`config.mk`:
```
export PLATFORM = asap7
export DESIGN_NAME = lbus_arbiter
export DESIGN_NICKNAME = d
export VERILOG_FILES = /design/src/rtl/lbus_arbiter.sv
export SDC_FILE = /design/constraint.sdc
export NUM_CORES = 1
export LEC_CHECK = 0
export BUFFER_PORTS_ARGS = -buffer_cell BUFx2_ASAP7_75t_R
export CORE_ASPECT_RATIO = 0.8
export CORE_MARGIN = 1
export CORE_UTILIZATION = 47
export CORNER = TC
export CTS_CLUSTER_SIZE = 10
export DETAILED_ROUTE_END_ITERATION = 10
export PLACE_DENSITY = 0.69
export SETUP_SLACK_MARGIN = 15.0
export SYNTH_ARGS = -nofsm -noshare
export SYNTH_HDL_FRONTEND = slang
export SYNTH_SLANG_ARGS = --single-unit
export TNS_END_PERCENT = 30
```
`constraint.sdc`:
```
# times in ps, capacitances in fF
create_clock -name CK -period 320 [get_ports CK]
set_clock_uncertainty 20 [all_clocks]
set_input_delay 32 -clock CK [delete_from_list [all_inputs] [get_ports CK]]
set_output_delay 32 -clock CK [all_outputs]
set_load 1 [all_outputs]
```
`src/rtl/lbus_arbiter.sv`:
```
`default_nettype none
// ============================================================================
// Module      : lbus_arbiter
// Description : Local memory bus arbiter for CPU cycle control, DMA and a
//               self-timed DRAM refresh. Owns the refresh interval timer and
//               produces the registered one-hot grants plus WAIT1/WAIT2.
//               Optional macro ARB_FAIR_EN bounds DMA bursts while CPU waits.
// Revision    : 1.0 - initial release
// ============================================================================
module lbus_arbiter #(
    parameter int REFRESH_PERIOD = 390,
    parameter int REFRESH_LEN    = 4,
    parameter int TURNAROUND     = 1,
    parameter int DMA_BURST_MAX  = 4
) (
    input  logic CK,
    input  logic RST,
    input  logic CREQ,
    input  logic DREQ,
    output logic CGNT_n,
    output logic DGNT_n,
    output logic RGNT_n,
    output logic WAIT1,
    output logic WAIT2,
    output logic RFOVR
);

    localparam logic [11:0] c_timer_reload = 12'(REFRESH_PERIOD - 1);
    localparam logic [3:0]  c_rlen_load    = 4'(REFRESH_LEN - 1);
    localparam logic [1:0]  c_turn_load    = 2'(TURNAROUND - 1);

    // Reject out-of-range configurations at elaboration time.
    if (REFRESH_PERIOD < 8 || REFRESH_PERIOD > 4095 || REFRESH_LEN < 1 ||
        REFRESH_LEN > 15 || TURNAROUND < 1 || TURNAROUND > 3 ||
        DMA_BURST_MAX < 1 || DMA_BURST_MAX > 7) begin : g_param_check
        $error("lbus_arbiter: parameter out of range");
    end

    typedef enum logic [2:0] {
        ST_IDLE = 3'd0,
        ST_CPU  = 3'd1,
        ST_DMA  = 3'd2,
        ST_REFR = 3'd3,
        ST_TURN = 3'd4
    } state_t;

    state_t      state_q, state_d;
    logic [11:0] timer_q, timer_d;
    logic        rfpend_q, rfpend_d;
    logic        rfovr_q, rfovr_d;
    logic [1:0]  turn_cnt_q, turn_cnt_d;
    logic [3:0]  rlen_cnt_q, rlen_cnt_d;
    logic        enter_refr;
    logic        timer_expire;
    logic        fair_cpu_pref;

`ifdef ARB_FAIR_EN
    localparam logic [2:0] c_burst_max = 3'(DMA_BURST_MAX);

    logic [2:0] burst_q, burst_d;

    // Once the burst limit is reached a waiting CPU wins the next arbitration.
    assign fair_cpu_pref = (burst_q >= c_burst_max);

    // Count DMA grants issued while the CPU waits; clear on CPU grant or idle CPU.
    always_comb begin
        burst_d = burst_q;
        if (state_q == ST_IDLE) begin
            if (!CREQ) begin
                burst_d = 3'd0;
            end else if (state_d == ST_CPU) begin
                burst_d = 3'd0;
            end else if (state_d == ST_DMA && burst_q != 3'd7) begin
                burst_d = burst_q + 3'd1;
            end
        end
    end

    // Burst counter register.
    always_ff @(posedge CK or posedge RST) begin
        if (RST) begin
            burst_q <= 3'd0;
        end else begin
            burst_q <= burst_d;
        end
    end
`else
    assign fair_cpu_pref = 1'b0;
`endif

    // Free-running refresh interval timer, pending flag and sticky overrun.
    always_comb begin
        timer_expire = (timer_q == 12'd0);
        timer_d      = timer_expire ? c_timer_reload : (timer_q - 12'd1);
        // A new expiry wins over the clear caused by entering REFR.
        rfpend_d     = timer_expire | (rfpend_q & ~enter_refr);
        rfovr_d      = rfovr_q | (timer_expire & rfpend_q);
    end

    // Arbitration next-state logic and per-state counters.
    always_comb begin
        state_d    = state_q;
        turn_cnt_d = turn_cnt_q;
        rlen_cnt_d = rlen_cnt_q;
        enter_refr = 1'b0;
        case (state_q)
            ST_IDLE: begin
                if (rfpend_q) begin
                    state_d    = ST_REFR;
                    rlen_cnt_d = c_rlen_load;
                    enter_refr = 1'b1;
                end else if (DREQ && !(fair_cpu_pref && CREQ)) begin
                    state_d = ST_DMA;
                end else if (CREQ) begin
                    state_d = ST_CPU;
                end
            end
            ST_CPU: begin
                if (!CREQ) begin
                    state_d    = ST_TURN;
                    turn_cnt_d = c_turn_load;
                end
            end
            ST_DMA: begin
                if (!DREQ) begin
                    state_d    = ST_TURN;
                    turn_cnt_d = c_turn_load;
                end
            end
            ST_REFR: begin
                if (rlen_cnt_q == 4'd0) begin
                    state_d    = ST_TURN;
                    turn_cnt_d = c_turn_load;
                end else begin
                    rlen_cnt_d = rlen_cnt_q - 4'd1;
                end
            end
            ST_TURN: begin
                if (turn_cnt_q == 2'd0) begin
                    state_d = ST_IDLE;
                end else begin
                    turn_cnt_d = turn_cnt_q - 2'd1;
                end
            end
            default: begin
                state_d = ST_IDLE;
            end
        endcase
    end

    // State and timer registers; reset releases all grants asynchronously.
    always_ff @(posedge CK or posedge RST) begin
        if (RST) begin
            state_q    <= ST_IDLE;
            timer_q    <= c_timer_reload;
            rfpend_q   <= 1'b0;
            rfovr_q    <= 1'b0;
            turn_cnt_q <= 2'd0;
            rlen_cnt_q <= 4'd0;
        end else begin
            state_q    <= state_d;
            timer_q    <= timer_d;
            rfpend_q   <= rfpend_d;
            rfovr_q    <= rfovr_d;
            turn_cnt_q <= turn_cnt_d;
            rlen_cnt_q <= rlen_cnt_d;
        end
    end

    assign CGNT_n = ~(state_q == ST_CPU);
    assign DGNT_n = ~(state_q == ST_DMA);
    assign RGNT_n = ~(state_q == ST_REFR);
    assign WAIT2  = (state_q == ST_TURN);
    assign WAIT1  = CREQ & (state_q != ST_CPU);
    assign RFOVR  = rfovr_q;

endmodule
`default_nettype wire

```
# Word-level counts from Yosys, hierarchy flattened
# Cells that the tools add are included.
totals:
  register_bits: 23
  in_bits: 4
  output_inout_bits: 6
  word_cells: 59
op_classes:
  add_sub_neg: 3
  n_eq_ne: 13
  mux: 19
  n_bitwise: 9
  reduce_logical: 9
op_table:
  columns: ["operator", "count"]
  rows:
  - ["$mux 3", 7]
  - ["$pmux 3 s5", 1]
  - ["$logic_not 12->1", 1]
  - ["$mux 12", 1]
  - ["$ne 2x2->1 const B", 6]
  - ["$sub 12x1->12 const B", 1]
  - ["$reduce_and 5->1", 2]
  - ["$mux 2", 4]
  - ["$mux 4", 2]
  - ["$pmux 2 s4", 1]
  - ["$pmux 4 s2", 1]
  - ["$eq 3x2->1 const B", 2]
  - ["$logic_not 4->1", 1]
  - ["$ne 4x4->1 const B", 1]
  - ["$not 1->1", 4]
  - ["$reduce_bool 4->1", 1]
  - ["$sub 4x1->4 const B", 1]
  - ["$and 1x1->1", 3]
  - ["$eq 3x1->1 const B", 1]
  - ["$eq 3x3->1 const B", 1]
  - ["$logic_not 3->1", 1]
  - ["$ne 3x1->1 const B", 1]
  - ["$reduce_and 3->1", 1]
  - ["$logic_not 2->1", 1]
  - ["5 further kinds", 7]

# Depth between registers and ports, before layout
# Gate-level depths: netlist of the first run.
logic_depth:
  word_depth: 5
  mapped_depth: 6
  ltp_nobuf: 4

# Worst setup path before layout of the first run
# Ideal clock, no wire load.
synth_path:
  kind: "register -> register"
  from: "register state_q[2]"
  to: "register turn_cnt_q[0]"
  setup_time_ps: 28.3
  arrival_time_ps: 210.4
  required_ps: 271.7
  path_slack_ps: 61.4
  stages_incl_launch_ff: 6
  n_path_buf: 1
  synth_period_minus_slack_ps: 258.6
  cell_sequence: "DFFASRHQNx1 -> INVx3 -> OR4x1 -> OA211x2 -> BUFx6f -> OAI21x1"
synth_between:
  elab_chain_len: 3
  elab_cells_between_ends: 11
  classes_between: "eq/ne: 8; mux: 1; reduce/logical: 2"
synth_lines:
  columns: ["element", "line", "text"]
  rows:
  - ["start, declared", "47", "state_t state_q, state_d;"]
  - ["start signal, assigned", "161", "state_q <= state_d;"]
  - ["$eq 3x3->1 (tied with other cells)", "106", "case (state_q)"]
  - ["$ne 2x2->1 (no source line) or $reduce_bool 4->1 (tied branches)", null, null]
  - ["$reduce_and 5->1 (no source line)", null, null]
  - ["end signal, assigned", "165", "turn_cnt_q <= turn_cnt_d;"]
  - ["end, declared", "51", "logic [1:0] turn_cnt_q, turn_cnt_d;"]
# Several ways; a longest one is shown, not always the timed one.
# A chain may end at the register's enable or synchronous reset.

# Final worst setup path of the first run
layout_path:
  from: "register state_q[1]"
  to: "output port WAIT1"
layout_between:
  elab_chain_len: 2
layout_lines:
  columns: ["element", "line", "text"]
  rows:
  - ["$ne 3x1->1", "174", "assign WAIT1 = CREQ & (state_q != ST_CPU);"]
  - ["$and 1x1->1", "174", null]
  - ["end, declared", "23", "output logic WAIT1,"]
# No other way between the ends.

==> results of run 1 <==
==> kinds of logic after synthesis <==
| family | synth area share, % |
|---|---|
| simple gates | 23.28 |
| compound gates | 16.13 |
| flops | 50.25 |
| buf+inv | 6.387 |
| xor+xnor | 3.697 |
| other cells | 0.2521 |
==> final timing paths <==
kind	cells after the start	start	end	slack (ps)
worst min register to register	1	RFOVR	RFOVR	35
worst max-delay path	4	state_q[1]	WAIT1	28
worst min-delay path	4	CREQ	state_q[0]	2
max in group asynchronous	5	RST	turn_cnt_q[1]	187
worst max register to register	4	state_q[0]	turn_cnt_q[0]	54
min in group asynchronous	4	RST	timer_q[9]	12
==> where the power goes <==
group          switching [mW]  total [mW]  internal (mW)
sequential             0.0193      0.0932         0.0738
combinational          0.0381      0.0744         0.0362
clock                  0.0247      0.0375         0.0128
total                  0.0821       0.205          0.123
==> registers in the layout, summed over array words and instances, names as in the netlist <==
| register | flops |
|---|---|
| rfpend_q | 1 |
| turn_cnt_q | 2 |
| timer_q | 12 |
| state_q | 3 |
| RFOVR | 1 |
| rlen_cnt_q | 4 |
==> synth_stat cells, drive strengths merged <==
master | number | share of area, %
AND2 | 5 | 2.9
AND3 | 6 | 3.0
AOI211 | 1 | 1.0
AO21 | 7 | 3.6
OR4 | 2 | 1.2
OA211 | 2 | 1.3
AND5 | 1 | 1.7
INV | 11 | 2.9
NOR3 | 1 | 0.92
TIEHI | 1 | 0.25
OA21 | 7 | 4.1
AND4 | 3 | 1.9
OR2 | 2 | 1.2
NAND3 | 1 | 0.92
NAND2 | 5 | 2.5
XNOR2 | 4 | 3.7
AOI21 | 4 | 2.7
NOR2 | 8 | 4.0
OR3 | 6 | 3.0
BUF | 5 | 3.4
OAI21 | 5 | 3.4
DFFASRHQN | 23 | 50
==> stage by stage <==
| step | std cells | setup slack (ps) |
|---|---|---|
| after floorplan | 132 | 61.35 |
| after global placement | 176 | 61.10 |
| after detailed placement | 176 | 55.50 |
| after CTS | 183 | 28.16 |
| after global routing | 183 | 19.78 |
| final | 183 | 28.24 |
==> worst max-delay path, cell delays in order, from the launching register on <==
cell and delay (ps):
DFFASRHQNx1 94, INVx1 22, OR3x1 34, AND2x2 21, BUFx2 18
==> area by class of cell <==
| type | instances | area [um2] | area share, % |
|---|---|---|---|
| tap | 38 | 1.108 | 5.495 |
| sequential | 23 | 8.719 | 43.24 |
| multi-input combinational | 70 | 7.480 | 37.09 |
| clock buffer | 4 | 0.2916 | 1.446 |
| tie | 23 | 1.006 | 4.989 |
| inverter | 11 | 0.5103 | 2.531 |
| timing repair buffer | 14 | 1.050 | 5.206 |
==> timing repair <==
| action | in CTS | in global routing |
|---|---|---|
| hold buffers | 3 | 0 |
| hold endpoints to repair | 11 | 0 |
| endpoints found under the setup margin | 0 | 0 |
==> per-layer routing <==
| layer | GRT usage (%) | wire, um |
|---|---|---|
| M7 | 0 | 0 |
| M6 | 0 | 0 |
| M5 | 0.9115 | 4 |
| M4 | 2.197 | 22 |
| M3 | 9.243 | 122 |
| M2 | 11.95 | 99 |
==> run_results.csv, run 1 <==
group,metric,value,unit
sta,finalCritPeriodShare,91.17,%
synth,ys_warn_count,1,
detailed_routing,drt_iter0_markers,11,
die,row_count,19,
detailed_routing,vias,1072,
global_routing,grt_pass1_vias,926,
detailed_routing,drt_first_pass_iters,3,
critical_path,start_kind,"flip-flop",
die,core,34.63,um2
cells_and_area,layout_common_cells,"DFFASRHQNx1 (23), TIEHIx1 (23), BUFx2 (16)",
cells_and_area,drive_above_1_share,29.66,%
clock_network,clkSinkCount,23,
synth,synth_cell_types,29,
power,vdd_drop_max,2819,uV
global_routing,grtUsageTotal,4.948,%
detailed_routing,wl_per_cell,1.355,um
global_routing,grt_first_pass_wirelength,420,um
detailed_routing,detail-route-antenna-nets,0,
synth,ys_seq_elements,23,
die,initial_core_util,50.11,%
placement,gp_congestion,0.5009,
global_routing,grt_remaining_overflow,0,
detailed_routing,wl,248,um
die,ios,10,
clock_network,htree_levels,1,
sta,final-setup-viol-count,0,
sta,fin_crit,291.8,ps
synth,syn_area_per_cell,0.1577,um2
clock_network,clk_latency,49,ps
cells_and_area,area_growth,16.22,%
sta,rsz0062_at_grt,"no",
cells_and_area,final_area,20.16,um2
outcome,status,"finished clean",
synth,mappedNetlistArea,17.35,um2
synth,ys_seq_area_share,50.25,%
cells_and_area,n_antenna_cell,0,
placement,dp_hpwl,193.3,um
sta,slew_headroom,67.18,%
critical_path,crit_required,268,ps
synth,netlist_instances,110,
detailed_routing,drc_errors,0,
sta,worst_pin_slew,105.0,ps
worst_hold_path,min_path_type,"in -> reg",
clock_network,clock_path_buffers,2,
cells_and_area,post-route-util,58.23,%
placement,portBuffers,9,
power,p_per_area,10170,nW/um2
clock_network,cts_setup_buffers,0,
global_routing,grt_max_degree,14,
power,power,205.0,uW
cells_and_area,nets,150,
sta,worst_hold_slack,2.038,ps
sta,slew_viol_final,0,
clock_network,cts-resized-gates,0,
die,die_y,7.434,um
sta,setup_tns,0,ps
detailed_routing,via_per_inst,5.858,
die,die-area,65.36,um2
clock_network,clock-root-buffer,"BUFx2",
critical_path,critPathMaxFanout,9,
critical_path,end_kind,"primary output",
flow_run,max_cap_viol_count,0,
sta,fmaxAchievable,3427,MHz
clock_network,cts.clk_slew.worst_paths,38,ps
placement,dpl_cell_area,19.65,um2
power,p_leak,14.10,nW
critical_path,crit_type,"reg -> out",
clock_network,cts_made_buffers,3,
sta,finalHoldViolCount,0,
clock_network,cts_tree,"built",
critical_path,cp.arrival,240,ps
cells_and_area,fillers,196,
die,die_w,8.792,um
No activity file was read; power rests on OpenSTA's default activity.
==> inputs of run 2 (changes only) <==
--- a/config.mk
+++ b/config.mk
@@ -8,11 +8,11 @@
 export BUFFER_PORTS_ARGS = -buffer_cell BUFx2_ASAP7_75t_R
 export CORE_ASPECT_RATIO = 0.8
 export CORE_MARGIN = 1
-export CORE_UTILIZATION = 47
+export CORE_UTILIZATION = 35
 export CORNER = TC
 export CTS_CLUSTER_SIZE = 10
 export DETAILED_ROUTE_END_ITERATION = 10
-export PLACE_DENSITY = 0.69
+export PLACE_DENSITY = 0.55
 export SETUP_SLACK_MARGIN = 15.0
 export SYNTH_ARGS = -nofsm -noshare
 export SYNTH_HDL_FRONTEND = slang
==> run_results.csv, run 2 (same netlist as run 1, synthesis figures left out) <==
group,metric,value,unit
sta,finalCritPeriodShare,91.83,%
clock_network,cts_made_buffers,3,
critical_path,critPathMaxFanout,9,
detailed_routing,detail-route-antenna-nets,0,
clock_network,cts.clk_slew.worst_paths,42,ps
sta,final-setup-viol-count,0,
die,core,48.62,um2
die,ios,10,
power,p_int,121.4,uW
critical_path,end_kind,"primary output",
clock_network,clk_latency,50,ps
cells_and_area,top_regs,"timer_q (12), rlen_cnt_q (4), state_q (3)",
global_routing,grt_pass1_vias,1071,
critical_path,cp.arrival,242,ps
power,combPwrFrac,36.3,%
critical_path,start_kind,"flip-flop",
clock_network,clkSinkCount,23,
die,row_count,23,
global_routing,grt_first_pass_wirelength,463,um
power,p_switching,84.70,uW
critical_path,slowest_delay,95,ps
worst_hold_path,min_path_type,"in -> async",
cells_and_area,largest-register,"timer_q",
sta,fin_crit,293.8,ps
cells_and_area,seq_area,8.719,um2
power,pwr-share-seq,45.1,%
sta,worst_pin_slew,109.4,ps
critical_path,regToRegSetupSlack,54,ps
cells_and_area,drive_above_1_share,30.14,%
sta,slew_headroom,65.82,%
power,vdd_drop_max,3336,uV
sta,finalHoldViolCount,0,
cells_and_area,n_antenna_cell,0,
clock_network,htree_levels,1,
power,switching_share,41.09,%
clock_network,cts_tree,"built",
flow_run,max_cap_viol_count,0,
placement,gp_congestion,0.4691,
global_routing,grtUsageTotal,4.303,%
detailed_routing,wl,270,um
detailed_routing,vias,1080,
cells_and_area,instances_no_fill,192,
critical_path,path_cells,"INVx1, OR3x1, AND2x2, BUFx2",
detailed_routing,wl_per_cell,1.406,um
sta,slew_viol_final,0,
power,p_per_area,10060,nW/um2
critical_path,path_buf_inv,2,
cells_and_area,area_growth,18.07,%
placement,placed_cells,184,
sta,worst_hold_slack,11.41,ps
detailed_routing,via_per_inst,5.625,
critical_path,reg2reg_depth,4,
placement,dpl_cell_area,19.89,um2
critical_path,crit_type,"reg -> out",
cells_and_area,nets,151,
cells_and_area,fillers,252,
cells_and_area,multiInputGateArea,7.480,um2
placement,dp_hpwl,200.5,um
cells_and_area,post-route-util,42.13,%
sta,setup_ws,26.15,ps
critical_path,cp_top_family,"flip-flops",
placement,pre_cts_slack,54.70,ps
cells_and_area,final_area,20.48,um2
sta,setup_tns,0,ps
critical_path,crit_required,268,ps
detailed_routing,drt_iter0_markers,5,
outcome,status,"finished clean",
detailed_routing,drt_first_pass_iters,2,
critical_path,r2r-end,"RFOVR",
critical_path,cp_slowest_cell,"DFFASRHQNx1",
global_routing,grt_remaining_overflow,0,
cells_and_area,layout_common_cells,"DFFASRHQNx1 (23), TIEHIx1 (23), BUFx2 (16)",
die,die-area,81.90,um2
die,die_w,9.871,um
die,die_y,8.297,um
cells_and_area,largest_reg_flops,12,
detailed_routing,drc_errors,0,
sta,fmaxAchievable,3403,MHz
power,power,206.1,uW
global_routing,grt_max_degree,15,
power,power.clock.fraction,18.6,%
power,p_leak,14.22,nW
placement,portBuffers,9,
die,initial_core_util,35.68,%
clock_network,clock-root-buffer,"BUFx2",
critical_path,rr_startpoint,"timer_q[3]",
sta,rsz0062_at_grt,"no",
clock_network,clock_path_buffers,2,
-- run 2: worst max-delay path by stage --
stage | start | end | slack [ps] | cells after the start
6_report | state_q[1] | WAIT1 | 26 | 4
5_1_grt | state_q[1] | WAIT1 | 16 | 4
4_1_cts | state_q[1] | WAIT1 | 26 | 4
3_5_place_dp | state_q[0] | turn_cnt_q[0] | 55 | 4
3_3_place_gp | state_q[0] | turn_cnt_q[0] | 61 | 4
2_1_floorplan | state_q[2] | turn_cnt_q[0] | 61 | 5
-- run 2: cell type report --
class	instances	area share, %
Sequential cell	23	42.56
Clock inverter	1	0.4270
Inverter	11	2.491
Clock buffer	3	1.068
Tie cell	23	4.911
Timing Repair Buffer	15	5.480
Multi-Input combinational cell	70	36.51
Tap cell	46	6.548
-- run 2: power by group through the flow --
stage	clock network (mW)	registers, mW	logic [mW]
floorplan	0	0.0869	0.0819
global placement	0	0.0946	0.0732
detailed placement	0	0.0951	0.0737
CTS	0.0400	0.0927	0.0749
global route	0.0415	0.0941	0.0792
finish	0.0383	0.0930	0.0748
-- run 2: routing by layer --
metal	global-route usage (%)	vias up	routed length, um	part of all wire (%)
M2	9.627	616	111	41
M7	0	-	0	0
M4	1.776	10	15	5.6
M5	0.9544	0	6	2.2
M3	8.592	37	136	50
M1	-	417	-	-
M6	0	0	0	0
-- run 2: tightest hold or removal path: cells and delay by family --
family | cells | cell delay (ps)
buf+inv | 4 | 91
-- run 2: repair_timing --
item                                   4_1_cts  5_1_grt
gates resized for setup                      0        0
setup buffers                                0        0
hold buffers                                 4        0
endpoints found under the hold margin       11        0
